<file path="src/rtl/pwm_pkg.sv">
// ============================================================================
// Module : pwm_pkg
// Brief  : Shared PWM constants and helpers for the generator/decoder pair.
// Rev    : 1.0  initial release
// ============================================================================
`default_nettype none

package pwm_pkg;

  localparam int PWM_WIDTH_DEF = 8;
  localparam int SYNC_DEF      = 2;

  // PWM period in clk cycles for a given level width
  function automatic int pwm_period(input int width);
    return 1 << width;
  endfunction

endpackage

`default_nettype wire

</file>
<file path="src/rtl/sync_ff.sv">
// ============================================================================
// Module : sync_ff
// Brief  : Generic multi-stage bit synchroniser, async active-low clear.
// Rev    : 1.0  initial release
// ============================================================================
`default_nettype none

module sync_ff #(
  parameter int STAGES = 2
) (
  input  logic clk,
  input  logic rst_n,
  input  logic d_i,
  output logic q_o
);

  logic [STAGES-1:0] sync_q;

  always_ff @(posedge clk or negedge rst_n) begin
    if (!rst_n) begin
      sync_q <= '0;
    end else begin
      sync_q <= {sync_q[STAGES-2:0], d_i};
    end
  end

  assign q_o = sync_q[STAGES-1];

endmodule

`default_nettype wire

</file>
<file path="src/rtl/pwm_decoder.sv">
// ============================================================================
// Module : pwm_decoder
// Brief  : Measures PWM duty over a 2**WIDTH-cycle window and recovers level.
// Rev    : 1.0  initial release
// ============================================================================
`default_nettype none

module pwm_decoder
  import pwm_pkg::*;
#(
  parameter int WIDTH  = PWM_WIDTH_DEF,
  parameter bit INVERT = 1'b0,
  parameter int SYNC   = SYNC_DEF
) (
  input  logic             clk,
  input  logic             rst_n,
  input  logic             pwm_in,
  output logic [WIDTH-1:0] level,
  output logic             level_valid,
  output logic             sat,
  output logic             idle,
  output logic             changed
);

  localparam int             PERIOD = pwm_period(WIDTH);
  localparam logic [WIDTH:0] FULL   = PERIOD[WIDTH:0];

  logic             s;
  logic             s_dly_q;
  logic             act;
  logic             edge_det;
  logic             term;
  logic [WIDTH:0]   total;
  logic [WIDTH-1:0] new_level;

  logic [WIDTH-1:0] win_cnt_q,   win_cnt_d;
  logic [WIDTH:0]   act_cnt_q,   act_cnt_d;
  logic             edge_seen_q, edge_seen_d;
  logic [WIDTH-1:0] level_q,     level_d;
  logic             valid_q,     valid_d;
  logic             sat_q,       sat_d;
  logic             idle_q,      idle_d;
  logic             changed_q,   changed_d;

  sync_ff #(
    .STAGES (SYNC)
  ) u_sync (
    .clk   (clk),
    .rst_n (rst_n),
    .d_i   (pwm_in),
    .q_o   (s)
  );

  assign act       = s ^ INVERT;
  assign edge_det  = s ^ s_dly_q;
  assign term      = &win_cnt_q;
  assign total     = act_cnt_q + {{WIDTH{1'b0}}, act};
  // A fully active window overflows the level range, so clamp it
  assign new_level = (total == FULL) ? {WIDTH{1'b1}} : total[WIDTH-1:0];

  always_comb begin
    win_cnt_d   = win_cnt_q + {{(WIDTH-1){1'b0}}, 1'b1};
    act_cnt_d   = total;
    edge_seen_d = edge_seen_q | edge_det;
    level_d     = level_q;
    valid_d     = 1'b0;
    sat_d       = sat_q;
    idle_d      = idle_q;
    changed_d   = 1'b0;
    if (term) begin
      // Terminal-cycle sample and edge belong to the window being closed
      act_cnt_d   = '0;
      edge_seen_d = 1'b0;
      level_d     = new_level;
      valid_d     = 1'b1;
      sat_d       = (total == FULL);
      idle_d      = ~(edge_seen_q | edge_det);
      changed_d   = (new_level != level_q);
    end
  end

  always_ff @(posedge clk or negedge rst_n) begin
    if (!rst_n) begin
      s_dly_q     <= 1'b0;
      win_cnt_q   <= '0;
      act_cnt_q   <= '0;
      edge_seen_q <= 1'b0;
      level_q     <= '0;
      valid_q     <= 1'b0;
      sat_q       <= 1'b0;
      idle_q      <= 1'b1;
      changed_q   <= 1'b0;
    end else begin
      s_dly_q     <= s;
      win_cnt_q   <= win_cnt_d;
      act_cnt_q   <= act_cnt_d;
      edge_seen_q <= edge_seen_d;
      level_q     <= level_d;
      valid_q     <= valid_d;
      sat_q       <= sat_d;
      idle_q      <= idle_d;
      changed_q   <= changed_d;
    end
  end

  assign level       = level_q;
  assign level_valid = valid_q;
  assign sat         = sat_q;
  assign idle        = idle_q;
  assign changed     = changed_q;

endmodule

`default_nettype wire

</file>
<file path="config.mk">
export PLATFORM = asap7
export DESIGN_NAME = pwm_decoder
export DESIGN_NICKNAME = d
export VERILOG_FILES = /design/src/rtl/pwm_pkg.sv /design/src/rtl/sync_ff.sv /design/src/rtl/pwm_decoder.sv
export SDC_FILE = /design/constraint.sdc
export NUM_CORES = 1
export LEC_CHECK = 0
export ABC_AREA = 1
export BUFFER_PORTS_ARGS = -buffer_cell BUFx4_ASAP7_75t_R
export CAP_MARGIN = 20
export CORE_AREA = 1 1 8.6 7.3
export CORNER = TC
export DETAILED_ROUTE_END_ITERATION = 6
export DIE_AREA = 0 0 9.6 8.3
export HOLD_SLACK_MARGIN = 15.0
export PLACE_DENSITY = 0.79
export SLEW_MARGIN = 30
export SYNTH_ARGS = -nofsm -noshare
export SYNTH_HDL_FRONTEND = slang
export SYNTH_SLANG_ARGS = --single-unit
</file>
<file path="constraint.sdc">
# times in ps, capacitances in fF
create_clock -name clk -period 386 [get_ports clk]
set_input_delay 0 -clock clk [delete_from_list [all_inputs] [get_ports clk]]
set_output_delay 0 -clock clk [all_outputs]
set_load 0.5 [all_outputs]
</file>
==> results.md, run 1 <==
- Status: completed
- First-pass GRT wire length: 650 um
- Vias in the first global route: 1,481
- Ys Warns: 1
- Area grow syn2layout: 19.4%
- Final hold vios: 0
- Worst-path cell with the longest stage delay: DFFASRHQNx1
- Chip Height: between 8 and 9 um
- Post-synthesis register bit count: 33
- Peak VDD IR: 3850 uV
- H-tree lvl count: 2
- Die ar.: 79.7 um2
- Critical Path End Type: flip-flop
- TNS Setup: 0 ps
- Slew of the pin with the lowest slew margin: 147 ps
- RePlAce Congestion: around 0.5
- Worst setup margin: 29.3 ps
- Via count: 1,584
- Max-capacitance violation count: 0
- WP data arrival: 390 ps
- Clock Path Buffers: 2
- Largest net degree at the start of global routing: 34
- DRC errors left: 0
- Min-delay worst type: in2async
- Final net count: 242
- Cells after Synth: 180
- Crit start category: flip-flop
- CTS Buf Count: 5
- Clk sinks: 33
- Final setup fails: 0
- Latest clock arrival within the worst-skew pair: 53 ps
- Clock slew at reported path FFs: 35 ps
- Ratio of cells with drive above 1 in the final layout: 28.3%
- Seq. cell area: 12.5 um2
- Drt total wl: 372 um
- Initial core utilization: a little under three fifths
- Width of the die: 9.60 um
- DRT iter0 DRCs: 24
- Max Clk Rate: 2.80 GHz
- DRT Pass-1 Iters: 4
- Port bufs: 14
- Grt ovf: 0
- CTS resizes: 0
- CTS tree: done
- Crit-path max FO: 9
- Final ANT Viol Nets: 0
- Slew margin rel.: 54.0%
- Worst r2r path cells: 12
- Num ports: 15
- Slowest stage delay, CP: 84 ps
- Row count: 23
- Sequential area share after synthesis: 47.2%
- Fill count: 252
- Pleak: around 23 nW
- Root Buffer: BUFx2
- GRT Util Overall: around 6.7%
- Syn_area_per_cell: 0.147 um2
- Most used cell, CP: NAND2x2
- Period minus WS final: 357 ps
- Post-synthesis cell area: 26.5 um2
- Unrepaired setup endpoints after global routing: false
- ANT cells: 0
- WP data required: between 400 and 500 ps
- DP Worst Slack: 30.6 ps
- Skew final: 4.93 ps
- Core area: 46.9 um2
- Final worst-path cycle share: 92.4%
- Drt via density: approximately 5.5
- Final Max Slew Viols: 0
- Crit-path cells: NOR2x2 -> NAND2x2 -> INVx4 -> NAND2x1 -> NAND2x2 -> NAND2x2 -> NOR2x2 -> AOI21x1 -> XOR2x2 -> NAND2x1 -> NOR2x1 -> AOI21x1
- Crit Path Category: reg2reg
- Post-DP HPWL: 282 um
- Netlist cell types: 22
- Pwr dens: 9570 nW/um2
- Drt wl/cell: 1.30 um
- Area occupied by multi-input gates: around 12 um2
[sequential cells by signal, indices dropped and copies added, names as in the netlist]
signal         count
act_cnt_q          9
changed            1
edge_seen_q        1
idle               1
level              8
level_valid        1
s_dly_q            1
sat                1
u_sync.sync_q      2
win_cnt_q          8
[synthesized netlist by cell type]
cell | count | area share, %
DFFASRHQNx1 | 33 | 47
INVx1 | 30 | 4.9
NOR2x1 | 30 | 9.9
XOR2x2 | 16 | 9.7
NAND2x1 | 15 | 4.9
AOI21x1 | 11 | 4.8
AO21x1 | 10 | 3.3
AND2x2 | 8 | 2.6
OAI21x1 | 6 | 2.6
NAND2x2 | 4 | 2.2
NOR2x2 | 4 | 2.2
NOR3x1 | 2 | 1.2
OA21x2 | 2 | 0.77
AND3x1 | 1 | 0.33
BUFx2 | 1 | 0.27
BUFx4f | 1 | 0.44
BUFx6f | 1 | 0.55
INVx3 | 1 | 0.27
INVx4 | 1 | 0.33
NAND3x1 | 1 | 0.60
TIEHIx1 | 1 | 0.16
XNOR2x2 | 1 | 0.60
[metrics by stage]
stage / std cells / power [mW] / utilization, % / cell area, um2 / hold slack, ps
4_1_cts: 285 / 0.305 / 67.3 / 31.6 / 15.3
3_5_place_dp: 270 / 0.249 / 64.8 / 30.4 / 13.2
3_3_place_gp: 270 / 0.249 / 64.8 / 30.4 / 12.8
2_1_floorplan: 212 / 0.236 / - / 27.9 / -26.7
5_1_grt: 286 / 0.315 / 67.4 / 31.7 / 21.4
6_report: 286 / 0.303 / 67.4 / 31.7 / 16.9
[logic make-up (layout without fill, tap and decap cells)]
kind of cell    count (synthesis)  in the layout  synth area share, %
compound gates                 29             29                 11.5
xor+xnor                       17             17                 10.3
buf+inv                        35             63                 6.82
flops                          33             33                 47.2
other cells                     1             33                0.165
simple gates                   65             65                 24.0
[power by group]
group	leakage, nW	internal [mW]	total [mW]	switching, mW
clock network	0.648	0.0172	0.0554	0.0382
registers	5.29	0.0872	0.102	0.0152
logic	16.6	0.0581	0.145	0.0869
[final timing paths]
kind / end / startpoint / slack (ps)
max in group asynchronous: idle / rst_n / 296
max reg2reg: changed / u_sync.sync_q[1] / 29
min in group clk: u_sync.sync_q[0] / pwm_in / 35
min: act_cnt_q[8] / rst_n / 17
max: changed / u_sync.sync_q[1] / 29
min reg2reg: u_sync.sync_q[1] / u_sync.sync_q[0] / 43
[layout make-up]
| type | instances | area share, % |
|---|---|---|
| repair buffers | 23 | 6.63 |
| inverters | 32 | 4.65 |
| tie cells | 33 | 4.56 |
| well taps | 46 | 4.24 |
| clock buffers | 5 | 1.15 |
| flip-flops and latches | 33 | 39.5 |
| clock inverters | 3 | 0.829 |
| multi-input cells | 111 | 38.4 |
[repair_timing]
item                                   in CTS  in global routing
hold buffers                                7                  1
setup buffers                               0                  0
endpoints found under the hold margin      34                  1
[cells in the final DEF (no fill, tap or decap), drive strengths merged]
| cell type | n |
|---|---|
| INV | 35 |
| NOR2 | 34 |
| DFFASRHQN | 33 |
| TIEHI | 33 |
| BUF | 28 |
| NAND2 | 19 |
| XOR2 | 16 |
| AOI21 | 11 |
| AO21 | 10 |
| AND2 | 8 |
| OAI21 | 6 |
| NOR3 | 2 |
| OA21 | 2 |
| XNOR2 | 1 |
| NAND3 | 1 |
| AND3 | 1 |
[critical path: cells and delay by family, from the launching register on]
| kind | cells | cell delay, ps |
|---|---|---|
| DFF | 1 | 84 |
| and+or+nand+nor | 8 | 166 |
| buffers and inverters | 1 | 16 |
| AOI/OAI and AO/OA | 2 | 36 |
| xor gates and xnor gates | 1 | 32 |
[per-layer routing]
layer	wire [um]	GRT usage, %	share of wire, %	up-vias
M2	144	15.1	39	874
M6	0	0	0	0
M7	0	0	0	-
M1	-	-	-	621
M3	184	12.6	49	74
M4	29	2.53	7.8	15
M5	13	2.97	3.5	0
Power figures use the tool's default switching activity.
==> run 2, diff against run 1 <==
ABC_AREA = default   (was 1)
CORE_AREA = 1 1 8.7 7.4   (was 1 1 8.6 7.3)
DIE_AREA = 0 0 9.7 8.4   (was 0 0 9.6 8.3)
==> run 2 against run 1 <==
Effect of this change:
- routed wire length up 27%
- clock power barely moved
- via count increased by 12%
- clock skew is 0.76 ps lower
- sequential power down 4%
- largest power group unchanged
==> results.md, run 2 <==
- CTS Buf Count: 5 (unchanged)
- Post-synthesis compound-gate area fraction: 16.4% (was 11.5%)
- CTS tree: done (unchanged)
- Initial core utilization: 57.1% (was 56.5%)
- Most frequent cell after synthesis: DFFASRHQNx1 (unchanged)
- Main combinational cell family by area after synthesis: simple AND/OR/NAND/NOR gates (unchanged)
- Period minus WS final: 359 ps (was 357 ps)
- XOR/XNOR share of the synthesized area: 8.36% (was 10.3%)
- Drt wl/cell: 1.69 um (was 1.30 um)
- Core area: 47.6 um2 (was 46.9 um2)
- Worst flop-to-flop path startpoint: act_cnt_q[2] (was u_sync.sync_q[1])
- DRT iter0 DRCs: 43 (was 24)
- Crit Path Category: reg2reg (unchanged)
- Vias in the first global route: 1,567 (was 1,481)
- Netlist cell types: 35 (was 22)
- Primary FF master, synth: DFFASRHQNx1 (unchanged)
- Clk sinks: 33 (unchanged)
- Syn_area_per_cell: 0.154 um2 (was 0.147 um2)
- Post-synthesis simple-gate area fraction: 21.2% (was 24.0%)
- Max reg flops: 9 (unchanged)
- Unrepaired setup endpoints after global routing: false (unchanged)
- Grt ovf: 0 (unchanged)
- Ys async rst share: 100% (unchanged)
- Post-DP HPWL: 349 um (was 282 um)
- GRT Util Overall: 7.54% (was 6.69%)
- Final worst-path cycle share: 93.0% (was 92.4%)
- Max-capacitance violation count: 0 (unchanged)
- Hold_ws: 22.7 ps (was 16.9 ps)
- Drt total wl: 473 um (was 372 um)
- Largest net degree at the start of global routing: 34 (unchanged)
- Num ports: 15 (unchanged)
- Ratio of cells with drive above 1 in the final layout: 32.9% (was 28.3%)
- Crit-path max FO: 7 (was 9)
- DRT Pass-1 Iters: 2 (was 4)
- Seq. cell area: 12.5 um2 (unchanged)
- Adder-Cell Fraction of Synth Area: 0% (unchanged)
- Post-synthesis register bit count: 33 (unchanged)
- Port bufs: 14 (unchanged)
- Latest clock arrival within the worst-skew pair: 50 ps (was 53 ps)
- WP data required: 431 ps (was 420 ps)
- Width of the die: 9.70 um (was 9.60 um)
- Final hold vios: 0 (unchanged)
- Min-delay worst type: in2async (unchanged)
- RePlAce Congestion: 0.512 (was 0.514)
- Pwr dens: 8950 nW/um2 (was 9570 nW/um2)
- H-tree lvl count: 2 (unchanged)
- WP data arrival: 404 ps (was 390 ps)
- Sequential area share after synthesis: 46.0% (was 47.2%)
- Chip Height: 8.40 um (was 8.30 um)
- Via count: 1,781 (was 1,584)
- Synth top area share: 46.0% (was 47.2%)
- Max Clk Rate: 2.78 GHz (was 2.80 GHz)
- ANT cells: 0 (unchanged)
- CTS resizes: 0 (unchanged)
- Slew of the pin with the lowest slew margin: 144 ps (was 147 ps)
- Final ANT Viol Nets: 0 (unchanged)
- Post-synthesis cell area: 27.2 um2 (was 26.5 um2)
- Clock Path Buffers: 2 (unchanged)
- Root Buffer: BUFx2 (unchanged)
- Row count: 23 (unchanged)
- TNS Setup: 0 ps (unchanged)
- Pleak: 24.5 nW (was 22.5 nW)
- DRC errors left: 0 (unchanged)
- Biggest register: act_cnt_q (unchanged)
- Top cells by area, synth: DFFASRHQNx1 46%, AOI22x1 3.8%, XNOR2x2 3.5%, XOR2x2 3.5%, OA21x2 3.4% (was DFFASRHQNx1 47%, NOR2x1 9.9%, XOR2x2 9.7%, INVx1 4.9%, NAND2x1 4.9%)
- Die ar.: 81.5 um2 (was 79.7 um2)
- Final net count: 237 (was 242)
- Drt via density: 6.36 (was 5.54)
- Skew final: 4.17 ps (was 4.93 ps)
- Critical Path End Type: flip-flop (unchanged)
- Most frequent cells in the layout: 33 x DFFASRHQNx1, 33 x TIEHIx1, 20 x INVx1 (was 33 x DFFASRHQNx1, 33 x TIEHIx1, 30 x INVx1, 30 x NOR2x1, 16 x XOR2x2)
- Area occupied by multi-input gates: 12.5 um2 (was 12.2 um2)
- Synth cell count leaders: 33 x DFFASRHQNx1, 20 x INVx1, 9 x OA21x2, 9 x OR3x1 (was 33 x DFFASRHQNx1, 30 x INVx1, 30 x NOR2x1, 16 x XOR2x2, 15 x NAND2x1)
- Fill count: 240 (was 252)
- Ys Warns: 1 (unchanged)
- Final Max Slew Viols: 0 (unchanged)
- Area grow syn2layout: 17.3% (was 19.4%)
- First-pass GRT wire length: 766 um (was 650 um)
- Crit path from: act_cnt_q[2] (was u_sync.sync_q[1])
- Final setup fails: 0 (unchanged)
- Slew margin rel.: 55.1% (was 54.0%)
- Peak VDD IR: 3630 uV (was 3850 uV)
- Yosys top cell by area: DFFASRHQNx1 (unchanged)
- Status: completed (unchanged)
- Cells after Synth: 177 (was 180)
- Crit start category: flip-flop (unchanged)
- Clock slew at reported path FFs: 29 ps (was 35 ps)
==> run 2: cell count changes after synthesis, moves of 8 or more <==
cell,delta
XOR2x2,-10
OR3x1,+9
NOR2x1,-22
INVx1,-10
OR4x1,+8
==> run 2: final timing paths <==
path,slack [ps],depth (start not counted),endpoint
hold / removal,23,4,act_cnt_q[1]
setup / recovery,27,7,changed
hold reg to reg,49,1,u_sync.sync_q[1]
min in group clk,25,5,u_sync.sync_q[0]
setup reg to reg,27,7,changed
max in group asynchronous,290,4,idle
==> run 2: critical path, stage by stage (launching register included) <==
cell and delay (ps):
DFFASRHQNx1 84, OR4x1 73, XOR2x2 54, NOR2x1 12, OA33x2 38, OA21x2 24
OA211x2 31, AO221x2 36
==> run 2: routing by layer <==
metal	routed length [um]	vias to the layer above	track usage (%)
M1	-	685	-
M2	198	1004	17.7
M3	225	78	14.5
M4	39	14	2.67
M5	10	0	2.00
M6	0	0	0
M7	0	-	0
==> run 2: cells by family after synthesis <==
group / count (synthesis)
AND/OR/NAND/NOR: 60
AO/OA/AOI/OAI: 38
flip-flops: 33
buffers and inverters: 31
XOR/XNOR: 14
other: 1
==> run 2: metrics by stage <==
step / total power [mW] / utilization [%] / std cells / area [um2] / setup slack (ps)
after global routing: 0.295 / 67.0 / 280 / 31.9 / 24.2
after global placement: 0.229 / 64.6 / 266 / 30.8 / 38.7
after detailed placement: 0.230 / 64.6 / 266 / 30.8 / 34.7
after floorplan: 0.218 / - / 209 / 28.6 / 41.8
final: 0.286 / 67.0 / 280 / 31.9 / 26.8
after CTS: 0.286 / 67.0 / 280 / 31.9 / 29.7
==> run 2: repair_timing <==
item                      in CTS  in global routing
setup buffers                  0                  0
hold buffers                   7                  0
hold endpoints to repair      34                  0
==> run 2: power by group <==
group	internal, mW	leakage (nW)	switching (mW)	total [mW]
clock network	0.0244	0.648	0.0313	0.0557
registers	0.0861	5.28	0.0116	0.0976
logic	0.0628	18.6	0.0694	0.132
total	0.173	24.5	0.112	0.286
==> run 2: cell type report <==
class,instances,share of cell area [%]
tie cells,33,4.52
well taps,46,4.20
multi-input cells,112,39.2
clock buffers,7,1.92
repair buffers,28,8.00
flip-flops and latches,33,39.2
inverters,21,2.97
